This run uses the IHP SG13G2 PDK with a modified .lib file. The gates' delay, capacitance and power values were changed, so the results differ from those of the original IHP SG13G2. The other PDK files (.lef, .gds, wire RC) are unchanged.

File: config.mk
export PLATFORM = ihp-sg13g2
export DESIGN_NAME = delay_tap_reader_flat
export DESIGN_NICKNAME = d
export VERILOG_FILES = /design/src/rtl/delay_tap_reader_if.sv /design/src/rtl/delay_tap_reader.sv /design/src/flat_wrapper.sv
export SDC_FILE = /design/constraint.sdc
export NUM_CORES = 1
export LEC_CHECK = 0
export BUFFER_PORTS_ARGS = -buffer_cell sg13g2_buf_2
export CAP_MARGIN = 20
export CORE_ASPECT_RATIO = 0.6
export CORE_MARGIN = 20
export CORE_UTILIZATION = 59
export DETAILED_ROUTE_END_ITERATION = 10
export LIB_FILES = /design/modified/sg13g2_stdcell_typ_1p20V_25C.lib
export PLACE_DENSITY = 0.8
export SLEW_MARGIN = 10
export SYNTH_ARGS = -nofsm -noshare
export SYNTH_HDL_FRONTEND = slang
export SYNTH_SLANG_ARGS = --single-unit
File: constraint.sdc
create_clock -name clk -period 2.1 [get_ports clk]
set_input_delay 0.21 -clock clk [delete_from_list [all_inputs] [get_ports clk]]
set_output_delay 0.21 -clock clk [all_outputs]
set_load 0.01 [all_outputs]
File: src/rtl/delay_tap_reader_if.sv
// Bus bundle for delay_tap_reader: write/control inputs and the tap outputs.
// The producer/consumer side uses the master modport. The delay block uses the slave modport.
interface delay_tap_reader_if #(
   parameter int WIDTH = 32
);
   logic [WIDTH-1:0] data_in;
   logic             ce;
   logic             flush;
   logic [7:0]       out_pos;
   logic [WIDTH-1:0] data_out;
   logic             out_valid;
   logic [7:0]       fill;
   logic             underrun;

   modport master (
      output data_in, ce, flush, out_pos,
      input  data_out, out_valid, fill, underrun
   );

   modport slave (
      input  data_in, ce, flush, out_pos,
      output data_out, out_valid, fill, underrun
   );
endinterface

File: src/rtl/delay_tap_reader.sv
// delay_tap_reader: circular history buffer with a runtime-selectable read tap.
// Each ce writes one word at the head.
// Each ce also registers the word that is p ce-cycles old, where p is out_pos clamped to 1..DEPTH.
// Optional feature macro: DELAY_TAP_UNDERRUN_EN builds the sticky underrun flag.
// Without the macro, underrun is tied to 0.
module delay_tap_reader #(
   parameter int DEPTH = 4,
   parameter int WIDTH = 32
) (
   input  logic                 clk,
   input  logic                 reset,
   delay_tap_reader_if.slave    bus
);
   localparam int         AW      = (DEPTH <= 2) ? 1 : $clog2(DEPTH);
   localparam logic [7:0] DEPTH_B = 8'(DEPTH);

   logic [WIDTH-1:0] mem [DEPTH];
   logic [AW-1:0]    wr_ptr;
   logic [7:0]       fill_q;
   logic [WIDTH-1:0] dout_q;
   logic             vld_q;
   logic [7:0]       tap;
   logic [7:0]       lag;
   logic [AW-1:0]    rd_idx;
   logic [AW-1:0]    wr_nxt;
   logic             adv;

   assign adv = bus.ce && !bus.flush;

   // Clamp the requested tap into 1..DEPTH and derive how far behind the head to read
   always_comb begin
      tap = bus.out_pos;
      if (bus.out_pos == 8'd0)
         tap = 8'd1;
      else if (bus.out_pos > DEPTH_B)
         tap = DEPTH_B;
      lag = tap - 8'd1;
   end

   // Read index = (wr_ptr - lag) mod DEPTH using an explicit wrap compare.
   // The AW-bit modular math is exact because the result is always < DEPTH.
   always_comb begin
      if (8'(wr_ptr) >= lag)
         rd_idx = wr_ptr - AW'(lag);
      else
         rd_idx = wr_ptr + AW'(DEPTH) - AW'(lag);
      wr_nxt = (wr_ptr == AW'(DEPTH - 1)) ? '0 : wr_ptr + AW'(1);
   end

   // Storage array, not reset.
   // The tap read samples the old contents because all updates are non-blocking.
   always_ff @(posedge clk) begin
      if (reset && adv)
         mem[wr_ptr] <= bus.data_in;
   end

   // Head pointer, fill level and registered tap output
   always_ff @(posedge clk) begin
      if (!reset) begin
         wr_ptr <= '0;
         fill_q <= 8'd0;
         dout_q <= '0;
         vld_q  <= 1'b0;
      end else if (bus.flush) begin
         wr_ptr <= '0;
         fill_q <= 8'd0;
         vld_q  <= 1'b0;
      end else if (bus.ce) begin
         wr_ptr <= wr_nxt;
         fill_q <= (fill_q == DEPTH_B) ? DEPTH_B : fill_q + 8'd1;
         dout_q <= (tap == 8'd1) ? bus.data_in : mem[rd_idx];
         vld_q  <= (fill_q >= lag);
      end else begin
         vld_q  <= 1'b0;
      end
   end

`ifdef DELAY_TAP_UNDERRUN_EN
   logic under_q;

   // Sticky flag: a tap reached past stored history; cleared only by flush or reset
   always_ff @(posedge clk) begin
      if (!reset || bus.flush)
         under_q <= 1'b0;
      else if (bus.ce && (fill_q < lag))
         under_q <= 1'b1;
   end

   assign bus.underrun = under_q;
`else
   assign bus.underrun = 1'b0;
`endif

   assign bus.data_out  = dout_q;
   assign bus.out_valid = vld_q;
   assign bus.fill      = fill_q;
endmodule

File: src/flat_wrapper.sv
// flat-port wrapper written by rule: the top's interface ports become plain ports
module delay_tap_reader_flat 
#(
   parameter int DEPTH = 4,
   parameter int WIDTH = 32
)
  (clk, reset, bus_data_in, bus_ce, bus_flush, bus_out_pos, bus_data_out, bus_out_valid, bus_fill, bus_underrun);
  delay_tap_reader_if #(.WIDTH(WIDTH)) bus_i ();
  input  logic clk;
  input  logic reset;
  input wire logic [$bits(bus_i.data_in)-1:0] bus_data_in;
  input wire logic [$bits(bus_i.ce)-1:0] bus_ce;
  input wire logic [$bits(bus_i.flush)-1:0] bus_flush;
  input wire logic [$bits(bus_i.out_pos)-1:0] bus_out_pos;
  output wire logic [$bits(bus_i.data_out)-1:0] bus_data_out;
  output wire logic [$bits(bus_i.out_valid)-1:0] bus_out_valid;
  output wire logic [$bits(bus_i.fill)-1:0] bus_fill;
  output wire logic [$bits(bus_i.underrun)-1:0] bus_underrun;
  assign bus_i.data_in = bus_data_in;
  assign bus_i.ce = bus_ce;
  assign bus_i.flush = bus_flush;
  assign bus_i.out_pos = bus_out_pos;
  assign bus_data_out = bus_i.data_out;
  assign bus_out_valid = bus_i.out_valid;
  assign bus_fill = bus_i.fill;
  assign bus_underrun = bus_i.underrun;
  delay_tap_reader #(.DEPTH(DEPTH), .WIDTH(WIDTH)) u_core (.clk(clk), .reset(reset), .bus(bus_i));
endmodule
File: ihp-sg13g2_excerpts/config.mk
# From ihp-sg13g2/config.mk (excerpt)
# The design's config.mk overrides what is set with ?=.
export DONT_USE_CELLS += \
sg13g2_lgcp_1 \
sg13g2_sighold \
sg13g2_slgcp_1 \
sg13g2_dfrbp_2
export CORE_MARGIN ?= 17.5
export PLACE_DENSITY ?= 0.65
export MIN_ROUTING_LAYER    ?= Metal2
export MAX_ROUTING_LAYER    ?= Metal5
File: ihp-sg13g2_excerpts/tech.lef
# From ihp-sg13g2/lef/sg13g2_tech.lef (excerpt)
LAYER Metal2
  TYPE ROUTING ;
  DIRECTION VERTICAL ;
  PITCH 0.48 ;
  WIDTH 0.20 ;
END Metal2
LAYER Metal3
  TYPE ROUTING ;
  DIRECTION HORIZONTAL ;
  PITCH 0.42 ;
  WIDTH 0.20 ;
END Metal3
LAYER Metal4
  TYPE ROUTING ;
  DIRECTION VERTICAL ;
  PITCH 0.48 ;
  WIDTH 0.20 ;
END Metal4
LAYER Metal5
  TYPE ROUTING ;
  DIRECTION HORIZONTAL ;
  PITCH 0.42 ;
  WIDTH 0.20 ;
END Metal5
# From ihp-sg13g2/lef/sg13g2_stdcell.lef (excerpt)
SITE CoreSite
  CLASS CORE ;
  SIZE 0.48 BY 3.78 ;
END CoreSite
File: ihp-sg13g2_excerpts/setRC.tcl
# From ihp-sg13g2/setRC.tcl (excerpt)
# kohm/um and pF/um, for estimates until the routed wires are extracted.
set_layer_rc -layer Metal2 -resistance 2.53519E-03 -capacitance 1.69121E-04
set_layer_rc -layer Metal3 -resistance 1.54329E-03 -capacitance 1.82832E-04
set_layer_rc -layer Metal4 -resistance 6.31424E-04 -capacitance 1.66454E-04
set_layer_rc -layer Metal5 -resistance 6.84051E-04 -capacitance 8.57431E-05
set_wire_rc -signal -resistance 2.07259E-03 -capacitance 1.73072E-04
set_wire_rc -clock -resistance 2.48603E-03 -capacitance 1.44812E-04
File: ihp-sg13g2_excerpts/modified/cells.lib
/* modified .lib (not the original values) */
/* Excerpt of the modified library that the flow read. It holds, for a selection of cell families,
   the type with the most total area after synthesis (run 1). Some cells of the worst setup path
   after synthesis (run 1) are included. Some of that path's arcs have their delay table, with only
   the index points near the path's slews and loads. Where several tables fit an arc's edges, the
   slowest sets its delay; tables that set no delay on this path are left out. The other tables are
   samples, cut to their first index points. Other cells, attributes and tables are omitted. */
/* /design/modified/sg13g2_stdcell_typ_1p20V_25C.lib (modified) */
library (sg13g2_stdcell_typ_1p20V_25C) {
  delay_model : table_lookup;
  capacitive_load_unit (1,pf);
  leakage_power_unit : "1pW";
  time_unit : "1ns";
  voltage_unit : "1V";
  input_threshold_pct_fall : 50;
  input_threshold_pct_rise : 50;
  nom_voltage : 1.2;
  output_threshold_pct_fall : 50;
  output_threshold_pct_rise : 50;
  slew_lower_threshold_pct_fall : 20;
  slew_lower_threshold_pct_rise : 20;
  slew_upper_threshold_pct_fall : 80;
  slew_upper_threshold_pct_rise : 80;
  power_lut_template (POWER_7x7ds1) {
    variable_1 : input_transition_time;
    variable_2 : total_output_net_capacitance;
  }
  lu_table_template (TIMING_DELAY_7x7ds1) {
    variable_1 : input_net_transition;
    variable_2 : total_output_net_capacitance;
  }
  power_lut_template (passive_POWER_7x1ds1) {
    variable_1 : input_transition_time;
  }
  cell (sg13g2_a221oi_1) {
    area : 14.5152;
    cell_leakage_power : 101.028;
    pin (Y) {
      direction : "output";
      function : "!((A1*A2)+(B1*B2)+C1)";
      max_capacitance : 0.3;
      timing () {
        related_pin : "B1";
        timing_sense : negative_unate;
        timing_type : combinational;
        when : "(A1 * !A2 * B2 * !C1)";
        cell_fall (TIMING_DELAY_7x7ds1) {
          index_1 ("0.0186, 0.0966, 0.174");
          index_2 ("0.001, 0.0234, 0.039");
          values ( \
            "0.0639782, 0.19676, 0.286968", \
            "0.108129, 0.256014, 0.346842", \
            "0.136234, 0.308308, 0.403836" \
          );
        }
      }
      internal_power () {
        related_pin : "C1";
        rise_power (POWER_7x7ds1) {
          index_1 ("0.0186, 0.0966");
          index_2 ("0.001, 0.0234, 0.039");
          values ( \
            "0.00436318, 0.00472901, 0.00473023", \
            "0.00419543, 0.00444921, 0.0044897" \
          );
        }
      }
    }
    pin (A1) {
      direction : "input";
      capacitance : 0.00314454;
    }
    pin (A2) {
      direction : "input";
      capacitance : 0.00318262;
    }
    pin (B1) {
      direction : "input";
      capacitance : 0.0031;
    }
    pin (B2) {
      direction : "input";
      capacitance : 0.00320183;
    }
    pin (C1) {
      direction : "input";
      capacitance : 0.00302725;
    }
  }
  cell (sg13g2_and4_1) {
    area : 14.5152;
    cell_leakage_power : 72.9163;
    pin (X) {
      direction : "output";
      function : "(A*B*C*D)";
      max_capacitance : 0.3;
      timing () {
        related_pin : "A";
        timing_sense : positive_unate;
        timing_type : combinational;
        cell_rise (TIMING_DELAY_7x7ds1) {
          index_1 ("0.0186, 0.0966, 0.174");
          index_2 ("0.001, 0.0234");
          values ( \
            "0.113783, 0.19665", \
            "0.14386, 0.227413", \
            "0.168425, 0.252895" \
          );
        }
      }
    }
    pin (A) {
      direction : "input";
      capacitance : 0.00300961;
    }
    pin (B) {
      direction : "input";
      capacitance : 0.00316965;
    }
    pin (C) {
      direction : "input";
      capacitance : 0.00316381;
    }
    pin (D) {
      direction : "input";
      capacitance : 0.00317392;
    }
  }
  cell (sg13g2_buf_8) {
    area : 23.5872;
    cell_leakage_power : 471.029;
    pin (X) {
      direction : "output";
      function : "A";
      max_capacitance : 2.4;
      timing () {
        related_pin : "A";
        timing_sense : positive_unate;
        timing_type : combinational;
        cell_rise (TIMING_DELAY_7x7ds1) {
          index_1 ("0.0186, 0.0966");
          index_2 ("0.001, 0.1872");
          values ( \
            "0.0597813, 0.137721", \
            "0.100236, 0.179434" \
          );
        }
      }
    }
    pin (A) {
      direction : "input";
      capacitance : 0.00907973;
    }
  }
  cell (sg13g2_dfrbpq_1) {
    area : 48.9888;
    cell_leakage_power : 357.361;
    pin (Q) {
      direction : "output";
      function : "IQ";
      max_capacitance : 0.3;
      timing () {
        related_pin : "CLK";
        timing_sense : non_unate;
        timing_type : rising_edge;
        cell_rise (TIMING_DELAY_7x7ds1) {
          index_1 ("0.0186, 0.0966, 0.174");
          index_2 ("0.001, 0.0234, 0.039");
          values ( \
            "0.148496, 0.210478, 0.251628", \
            "0.184189, 0.246717, 0.287977", \
            "0.208574, 0.270987, 0.312237" \
          );
        }
      }
    }
    pin (CLK) {
      direction : "input";
      capacitance : 0.00401604;
      internal_power () {
        rise_power (passive_POWER_7x1ds1) {
          index_1 ("0.0186, 0.0966");
          values ( \
            "0.0102735, 0.00991427" \
          );
        }
      }
    }
    pin (D) {
      direction : "input";
      capacitance : 0.00205845;
    }
    pin (RESET_B) {
      direction : "input";
      capacitance : 0.00737566;
    }
    ff (IQ,IQN) {
      clear : "RESET_B'";
      clocked_on : "CLK";
      next_state : "D";
    }
  }
  cell (sg13g2_inv_1) {
    area : 5.4432;
    cell_leakage_power : 29.6115;
    pin (Y) {
      direction : "output";
      function : "!(A)";
      max_capacitance : 0.3;
      timing () {
        related_pin : "A";
        timing_sense : negative_unate;
        timing_type : combinational;
        cell_rise (TIMING_DELAY_7x7ds1) {
          index_1 ("0.0186, 0.0966");
          index_2 ("0.001, 0.0234");
          values ( \
            "0.0176856, 0.0730113", \
            "0.0342567, 0.109546" \
          );
        }
      }
    }
    pin (A) {
      direction : "input";
      capacitance : 0.00361299;
    }
  }
  cell (sg13g2_mux2_1) {
    area : 18.144;
    cell_leakage_power : 201.998;
    pin (X) {
      direction : "output";
      function : "(!S*A0)+(S*A1)";
      max_capacitance : 0.3;
      timing () {
        related_pin : "A0";
        timing_sense : positive_unate;
        timing_type : combinational;
        cell_rise (TIMING_DELAY_7x7ds1) {
          index_1 ("0.0186, 0.0966, 0.174");
          index_2 ("0.001, 0.0234");
          values ( \
            "0.0645429, 0.122237", \
            "0.0935559, 0.151521", \
            "0.113299, 0.171994" \
          );
        }
      }
      internal_power () {
        related_pin : "S";
        rise_power (POWER_7x7ds1) {
          index_1 ("0.0186, 0.0966");
          index_2 ("0.001, 0.0234, 0.039");
          values ( \
            "0.0134336, 0.0139969, 0.0140376", \
            "0.0132984, 0.0138332, 0.0139196" \
          );
        }
      }
    }
    pin (A0) {
      direction : "input";
      capacitance : 0.00367033;
    }
    pin (A1) {
      direction : "input";
      capacitance : 0.00380769;
    }
    pin (S) {
      direction : "input";
      capacitance : 0.00666641;
    }
  }
  cell (sg13g2_nand2b_1) {
    area : 9.072;
    cell_leakage_power : 64.309;
    pin (Y) {
      direction : "output";
      function : "!(!A_N*B)";
      max_capacitance : 0.3;
      timing () {
        related_pin : "A_N";
        timing_sense : positive_unate;
        timing_type : combinational;
        cell_rise (TIMING_DELAY_7x7ds1) {
          index_1 ("0.0966, 0.174");
          index_2 ("0.001, 0.0234, 0.039");
          values ( \
            "0.0854411, 0.151485, 0.195193", \
            "0.106475, 0.173123, 0.216762" \
          );
        }
      }
    }
    pin (A_N) {
      direction : "input";
      capacitance : 0.00230945;
    }
    pin (B) {
      direction : "input";
      capacitance : 0.00311613;
    }
  }
  cell (sg13g2_nor3_1) {
    area : 9.072;
    cell_leakage_power : 75.1164;
    pin (Y) {
      direction : "output";
      function : "!(A+B+C)";
      max_capacitance : 0.3;
    }
    pin (A) {
      direction : "input";
      capacitance : 0.0040046;
    }
    pin (B) {
      direction : "input";
      capacitance : 0.00401961;
    }
    pin (C) {
      direction : "input";
      capacitance : 0.00385535;
    }
  }
  cell (sg13g2_nor3_2) {
    area : 16.3296;
    pin (Y) {
      direction : "output";
      function : "!(A+B+C)";
      max_capacitance : 0.6;
      timing () {
        related_pin : "B";
        timing_sense : negative_unate;
        timing_type : combinational;
        cell_rise (TIMING_DELAY_7x7ds1) {
          index_1 ("0.0186, 0.0966");
          index_2 ("0.001, 0.0468, 0.078");
          values ( \
            "0.077637, 0.323274, 0.487974", \
            "0.107092, 0.358186, 0.523536" \
          );
        }
      }
    }
    pin (A) {
      direction : "input";
      capacitance : 0.00766039;
    }
    pin (B) {
      direction : "input";
      capacitance : 0.00764989;
    }
    pin (C) {
      direction : "input";
      capacitance : 0.00741056;
    }
  }
  cell (sg13g2_o21ai_1) {
    area : 9.072;
    cell_leakage_power : 108.91;
    pin (Y) {
      direction : "output";
      function : "!((A1+A2)*B1)";
      max_capacitance : 0.3;
      timing () {
        related_pin : "A1";
        timing_sense : negative_unate;
        timing_type : combinational;
        cell_rise (TIMING_DELAY_7x7ds1) {
          index_1 ("0.0186, 0.0966");
          index_2 ("0.001, 0.0234, 0.039");
          values ( \
            "0.0695152, 0.232572, 0.344223", \
            "0.0991622, 0.266273, 0.378219" \
          );
        }
      }
    }
    pin (A1) {
      direction : "input";
      capacitance : 0.00455159;
    }
    pin (A2) {
      direction : "input";
      capacitance : 0.00450981;
    }
    pin (B1) {
      direction : "input";
      capacitance : 0.004333;
    }
  }
  cell (sg13g2_or4_1) {
    area : 14.5152;
    cell_leakage_power : 59.5723;
    pin (X) {
      direction : "output";
      function : "(A+B+C+D)";
      max_capacitance : 0.3;
      timing () {
        related_pin : "B";
        timing_sense : positive_unate;
        timing_type : combinational;
        cell_fall (TIMING_DELAY_7x7ds1) {
          index_1 ("0.0966, 0.174, 0.3294");
          index_2 ("0.001, 0.0234");
          values ( \
            "0.243186, 0.345081", \
            "0.266359, 0.368968", \
            "0.302313, 0.408367" \
          );
        }
      }
    }
    pin (A) {
      direction : "input";
      capacitance : 0.00383002;
    }
    pin (B) {
      direction : "input";
      capacitance : 0.00369578;
    }
    pin (C) {
      direction : "input";
      capacitance : 0.0036473;
    }
    pin (D) {
      direction : "input";
      capacitance : 0.00352579;
    }
  }
  cell (sg13g2_or4_2) {
    area : 16.3296;
    pin (X) {
      direction : "output";
      function : "(A+B+C+D)";
      max_capacitance : 0.6;
      timing () {
        related_pin : "A";
        timing_sense : positive_unate;
        timing_type : combinational;
        cell_fall (TIMING_DELAY_7x7ds1) {
          index_1 ("0.0186, 0.0966");
          index_2 ("0.001, 0.0468, 0.078");
          values ( \
            "0.271094, 0.39433, 0.446877", \
            "0.301722, 0.424736, 0.478336" \
          );
        }
      }
    }
    pin (A) {
      direction : "input";
      capacitance : 0.00380052;
    }
    pin (B) {
      direction : "input";
      capacitance : 0.00369279;
    }
    pin (C) {
      direction : "input";
      capacitance : 0.00364598;
    }
    pin (D) {
      direction : "input";
      capacitance : 0.00351953;
    }
  }
  cell (sg13g2_tiehi) {
    area : 7.2576;
    cell_leakage_power : 52.8402;
    pin (L_HI) {
      direction : "output";
      function : "1";
    }
  }
  cell (sg13g2_xnor2_1) {
    area : 14.5152;
    cell_leakage_power : 116.86;
    pin (Y) {
      direction : "output";
      function : "!(A^B)";
      max_capacitance : 0.3;
      timing () {
        related_pin : "A";
        timing_sense : non_unate;
        timing_type : combinational;
        cell_rise (TIMING_DELAY_7x7ds1) {
          index_1 ("0.0186, 0.0966");
          index_2 ("0.001, 0.0234, 0.039");
          values ( \
            "0.0587478, 0.201328, 0.298455", \
            "0.0884928, 0.23607, 0.333589" \
          );
        }
      }
    }
    pin (A) {
      direction : "input";
      capacitance : 0.00562179;
    }
    pin (B) {
      direction : "input";
      capacitance : 0.00508831;
    }
  }
}
# results with the modified .lib
---- The excerpt's cells in the synthesized netlist (run 1) ----
instances and area
  cell type                      count  area (um^2)
  dfrbpq_1                       171    8377.1
  mux2_1                         131    2376.9
  a221oi_1                       65     943.5
  nor3_1                         70     635.0
  or4_1                          33     479.0
  buf_8                          15     353.8
  nand2b_1                       37     335.7
  o21ai_1                        34     308.4
  inv_1                          38     206.8
  xnor2_1                        9      130.6
  nor3_2                         2      32.7
  or4_2                          1      16.3
  and4_1                         1      14.5
  tiehi                          1      7.3
  types not in the excerpt (20)  175    1604.5
  all cells                      783    15822.1

---- Slew, load and delay along the worst setup path after synthesis (run 1) ----
OpenSTA, ideal clock, no wires.
launch
  path kind ............................... input port to flip-flop
  input arrival ........................... 0.2100 ns
arcs
  cell type  pins      edge in and out  input transition (ns)  output load (pF)  arc delay (ns)
  or4_2      A -> X    fall -> fall     0.0000                 0.0181            0.3099
  nor3_2     B -> Y    fall -> rise     0.0908                 0.0136            0.1738
  nand2b_1   A_N -> Y  rise -> rise     0.1525                 0.0092            0.1251
  buf_8      A -> X    rise -> rise     0.0607                 0.0339            0.0955
  buf_8      A -> X    rise -> rise     0.0343                 0.0309            0.0805
  a221oi_1   B1 -> Y   rise -> fall     0.0316                 0.0036            0.0873
  or4_1      B -> X    fall -> fall     0.1023                 0.0044            0.2605
  o21ai_1    A1 -> Y   fall -> rise     0.0547                 0.0020            0.0909
end of the path
  data arrival time ....................... 1.4334 ns
  required time ........................... 1.9718 ns
  path slack .............................. 0.5384 ns

# results with the modified .lib
==> results of run 1 <==
-- final timing paths --
kind,startpoint,slack (ns),cells past startpoint,end
setup reg to reg,u_core.wr_ptr[0]$_SDFFE_PP0P_,0.19,8,u_core.bus.data_out[22]$_SDFFE_PN0P_
hold / removal,bus_data_in[8],0.02,2,u_core.mem[2][8]$_DFFE_PP_
hold reg to reg,u_core.mem[0][21]$_DFFE_PP_,0.29,1,u_core.mem[0][21]$_DFFE_PP_
setup / recovery,u_core.wr_ptr[0]$_SDFFE_PP0P_,0.19,8,u_core.bus.data_out[22]$_SDFFE_PN0P_
-- area by class of cell --
cell class                 count  area [um^2]  share of cell area
multi-input combinational    498         6340               0.320
inverter                      38          207              0.0104
clock buffer                  60         1660              0.0840
sequential                   171         8380               0.423
timing repair buffer         200         1970              0.0994
tie                          172         1250              0.0630
-- power breakdown --
part,internal (mW),total [mW],switching [mW]
combinational,0.496,0.871,0.375
clock,3.36,4.63,1.27
sequential,4.56,4.76,0.191
total,8.42,10.3,1.84
-- through the flow --
step           total power, mW  worst slack [ns]
2_1_floorplan             5.35             0.538
4_1_cts                   10.2             0.240
3_5_place_dp              5.62           -0.0634
3_3_place_gp              5.60          -0.00267
6_report                  10.3             0.193
5_1_grt                   10.5            0.0958
-- worst max-delay path, cell delays in order (launching register included) --
cell	delay (ns)
dfrbpq_1	0.22
buf_1	0.22
a221oi_1	0.18
buf_2	0.20
buf_1	0.24
nor3_1	0.21
nor3_1	0.09
or4_1	0.25
o21ai_1	0.14
-- layout by cell type, fill, tap and decap left out, types with 2 or more instances in the layout --
cell and instances:
or2_1 2, nand2b_1 37, nor2b_1 3, buf_1 69
mux2_1 131, o21ai_1 34, xor2_1 3, tiehi 171
dfrbpq_1 171, a21oi_2 2, xnor2_1 9, a21oi_1 4
dlygate4sd3_1 12, inv_1 38, a221oi_1 65, nor3_2 2
nand2_1 7, or4_1 33, buf_4 17, nor2_1 47
buf_16 16, buf_2 102, nor4_1 3, a22oi_1 33
nor3_1 70, buf_8 44, nand4_1 2, nand2_2 2
nand3_1 3
-- routing by layer --
layer	wire [um]	vias to the layer above
Metal5	25	-
Metal4	1380	4
Metal3	16200	248
Metal2	16400	3246
Metal1	-	3559
-- cells by family (layout without fill, tap and decap cells) --
kind of cell,count (synthesis),in the layout,synth area share
XOR/XNOR,12,12,0.0110
multiplexers,131,131,0.150
AO/OA/AOI/OAI,138,138,0.106
AND/OR/NAND/NOR,217,217,0.133
flip-flops,171,171,0.529
buffers and inverters,112,298,0.0690
other,2,172,0.000917
-- registers in the layout (all words and copies together), names as in the netlist --
name and flops:
u_core.bus.fill 8, u_core.wr_ptr 2, u_core.mem 128, u_core.bus.out_valid 1, u_core.bus.data_out 32
==> metrics.txt, run 1 <==
YS warnings 1; Util after Layout 0.775; postcts setup bufs 0; worst min path class input pin to flop; #FFs+latches synth between 150 and 200; Total GRT Usage 0.108; Mean Syn Cell Area between 20 and 25 um^2; grt ovf 0; Max clock buf depth 3; vias in the first global route 7429; largest net degree at the start of global routing 17; Critical Path RT 2.37 ns; Hold WS ~0.017 ns; number of DRC markers in iteration 0 around 530; WL per Instance roughly 30 um; CTS Buf Count 49; Final Hold Viols 0; max-capacitance violation count 0; skew final between 0.006 and 0.007 ns; Reg clk slew, reported paths around 0.030 ns; clock insertion delay at the later pin of the skew report 0.41 ns; Synth cell types 34; Arrival @ worst endpoint around 2.2 ns; dpl hpwl around 25 mm; DIE AREA 41900 um^2; vias a little over 7000; Most used DFF post-synth dfrbpq_1; Lkg Pwr a little over 400 nW; Global Route Metal3 Usage 0.188; die width roughly 250 um; Inst Count DP approximately 1100; status finished with violations; RSZ-0062 raised after global routing no; clock sink total roughly 170; GPL Wtd Cong roughly 0.51; Layout area overhead 25.2%; layout cell share with drive strength beyond 1 0.165; fin nets ~1200; CTS tree done; CP Max Fanout 8; Cells after Synth 783; Pre-antenna DRT Iters 5; Synth top cells by count dfrbpq_1 (171), mux2_1 (131), nor3_1 (70), a221oi_1 (65), nor2_1 (47); Vias per Instance 6.20; Starting Density 0.619; final setup TNS 0 ns; count leader, synth dfrbpq_1; post-synth top area share 0.529; final worst path period need 1.91 ns; CTS HTree Levels 5; failing checks max-fanout violations; Hold-fix buffers, CTS 8; kind of critical path flop to flop; WL final 34.1 mm; Rel. slew slack 0.826; Synth area leaders dfrbpq_1 (53%), mux2_1 (15%), a221oi_1 (6.0%); Metal2 usage 0.248; worst-margin pin slew around 0.44 ns; remaining routing DRC violations 0; Top Ports 86; Final Cycle Share 0.908; Die H around 170 um; Metal4 Usage GRT 0; antenna cells 0; Root Driver buf_8; endpoints failing setup 0; PwrDens around 520 nW/um^2; post-synth top area cell dfrbpq_1; Final ANT Viol Nets 0; Max VDD drop between 5 and 6 mV; initial antenna violation count 0; first-pass GRT wire length about 53 mm; fraction of the yosys area taken by sequential cells 0.529; num rows 32; GRT busiest layer Metal2; num tapcells 0; fin cells roughly 1100; Mapped Area roughly 16000 um^2; # fillers around 1000; f_max 0.524 GHz; Slew Limit Fails 0; Area after DPL roughly 18000 um^2; Crit. End Element flop; cts repair resizes 0; Core Area 25500 um^2; max-fanout violation count 1; CP Launch Type flop; Final Instance Area a little under 20000 um^2; # port buffers between 80 and 90
No activity file was read; power rests on OpenSTA's default activity.
==> run 2, diff against run 1 <==
- PLACE_DENSITY: 0.8 -> 0.93
# results with the modified .lib
==> run 2 against run 1 <==
The flow still finishes with violations (max-fanout violations). Non-clock buffer count increased by 4. Via count increased by 5.6%. Combinational power increased by 2%. Wire length increased by 9.8%. Die area unchanged. Register-to-register slack got worse by 0.02 ns. Critical path depth increased by 1. Worst hold slack improved by 0.0013 ns. Clock power about the same. Cell count increased by 0.35%. Sequential power about the same. Largest power group unchanged. Highest routed layer unchanged.
==> metrics.txt, run 2 (same netlist as run 1, synthesis figures left out) <==
Net Sw Power 1.88 mW; Rel. slew slack 0.810; cell internal pwr between 8 and 9 mW; sequential share of power 0.463; layout cell share with drive strength beyond 1 0.159; Max VDD drop between 9 and 10 mV; grt ovf 0; Metal2 Wirelength around 18 mm; fin nets roughly 1200; Hold WS around 0.018 ns; CTS Buf Count around 50; vias roughly 7500; failing checks max-fanout violations; final worst path period need just under 2 ns; max-fanout violation count 1; Multi-input gate area 6340 um^2; num tapcells 0; Root Driver buf_8; Reg area ~8400 um^2; HP Start bus_data_in[2]; num rows 32; most frequent cells in the layout dfrbpq_1 (171), tiehi (171), mux2_1 (131); Final Cycle Share 0.918; kind of critical path flop to flop; Pre-antenna DRT Iters 4; worst-margin pin slew roughly 0.48 ns; Top Ports 86; Vias per Instance 6.52; worst flop-to-flop path endpoint u_core.bus.data_out[26]$_SDFFE_PN0P_; Sw Share 0.182; hold worst-path end u_core.mem[3][2]$_DFFE_PP_; Total GRT Usage 0.117; first-pass GRT wire length roughly 56 mm; clock sink total about 170; number of flip-flops in the largest register ~130; clock power share 0.451; worst min path class input pin to flop; Die H 167 um; Top reg by flops u_core.mem; max-capacitance violation count 0; Critical Path RT about 2.4 ns; skew final between 0.006 and 0.007 ns; RSZ-0062 raised after global routing no; die width around 250 um; worst hold path depth 2; remaining routing DRC violations 0; CP Max Fanout 8; Layout area overhead 24.8%; WL per Instance 32.7 um; DR WL Metal4 around 2.6 mm; # port buffers between 80 and 90; Starting Density 0.619; CTS HTree Levels 5; f_max 0.519 GHz; Core Area about 26000 um^2; Max clock buf depth 3; PwrDens 521 nW/um^2; r2r worst-path depth 9; largest net degree at the start of global routing 17; worst r2r src u_core.wr_ptr[0]$_SDFFE_PP0P_; postcts setup bufs 0; combinational group share of total power 0.086; Arrival @ worst endpoint ~2.2 ns; Reg clk slew, reported paths about 0.03 ns; Crit. End Element flop; R2R Setup Slk around 0.17 ns; antenna cells 0; DIE AREA around 42000 um^2; clock insertion delay at the later pin of the skew report between 0.4 and 0.5 ns; Slew Limit Fails 0; Lkg Pwr approximately 430 nW; WL final 37.4 mm; # fillers 911; DR WL Metal3 ~17 mm; Final ANT Viol Nets 0; Final Hold Viols 0; dpl hpwl between 20 and 30 mm; initial antenna violation count 0; CTS tree done; number of DRC markers in iteration 0 roughly 620; CP Launch Type flop; final setup TNS 0 ns; vias in the first global route 7497; endpoints failing setup 0; GPL Wtd Cong slightly above 0.5; status finished with violations
[run 2: cell types whose count changed in the layout (fill, tap and decap cells not counted)]
cell / previous run / this run
buf_2: 102 / 103
buf_1: 69 / 76
buf_8: 44 / 37
dlygate4sd3_1: 12 / 15
[run 2: layout make-up]
class | instances | share of cell area
Clock buffer | 60 | 0.0843
Inverter | 38 | 0.0105
Multi-Input combinational cell | 498 | 0.321
Sequential cell | 171 | 0.424
Tie cell | 172 | 0.0632
Timing Repair Buffer | 204 | 0.0968
[run 2: through the flow]
stage	setup slack [ns]	util	std cells	area, um^2	power [mW]
floorplan	0.538	-	953	17100	5.35
global placement	0.145	0.698	1067	17800	5.58
detailed placement	0.0830	0.698	1068	17800	5.62
CTS	0.133	0.768	1136	19600	10.2
global route	0.0512	0.773	1143	19700	10.5
finish	0.172	0.773	1143	19700	10.3
[run 2: power groups by stage]
stage               clock (mW)  sequential [mW]  combinational [mW]
detailed placement           0             4.79               0.825
CTS                       4.63             4.76               0.856
finish                    4.65             4.76               0.887
global placement             0             4.78               0.799
global route              4.78             4.78               0.941
floorplan                    0             4.73               0.622
[run 2: how the worst max path moves through the flow]
stage                                  startpoint                              endpoint  depth (start not counted)
floorplan                          bus_out_pos[2]   u_core.bus.data_out[8]$_SDFFE_PN0P_                          8
detailed placement                 bus_out_pos[2]  u_core.bus.data_out[26]$_SDFFE_PN0P_                          9
global placement                   bus_out_pos[2]  u_core.bus.data_out[22]$_SDFFE_PN0P_                          9
finish              u_core.wr_ptr[0]$_SDFFE_PP0P_  u_core.bus.data_out[26]$_SDFFE_PN0P_                          9
CTS                 u_core.wr_ptr[0]$_SDFFE_PP0P_  u_core.bus.data_out[30]$_SDFFE_PN0P_                          9
global route        u_core.wr_ptr[0]$_SDFFE_PP0P_  u_core.bus.data_out[22]$_SDFFE_PN0P_                          9
[run 2: worst max-delay path: stages (launching register included)]
cell and delay, ns:
dfrbpq_1 0.25, buf_2 0.17, inv_1 0.12, a22oi_1 0.14
nand3_1 0.16, buf_2 0.17, buf_1 0.19, a221oi_1 0.32
or4_1 0.21, o21ai_1 0.08
[run 2: layer usage]
layer,part of all wire,track usage,up-vias
Metal5,0.0021,0,-
Metal3,0.46,0.194,449
Metal2,0.47,0.273,3433
Metal4,0.069,0.00749,13
Metal1,-,-,3559
[run 2: timing repair]
action                                  4_1_cts  5_1_grt
gates resized for setup                       0        1
endpoints found under the hold margin        21       13
endpoints found under the setup margin        0        4
hold buffers                                  8        7
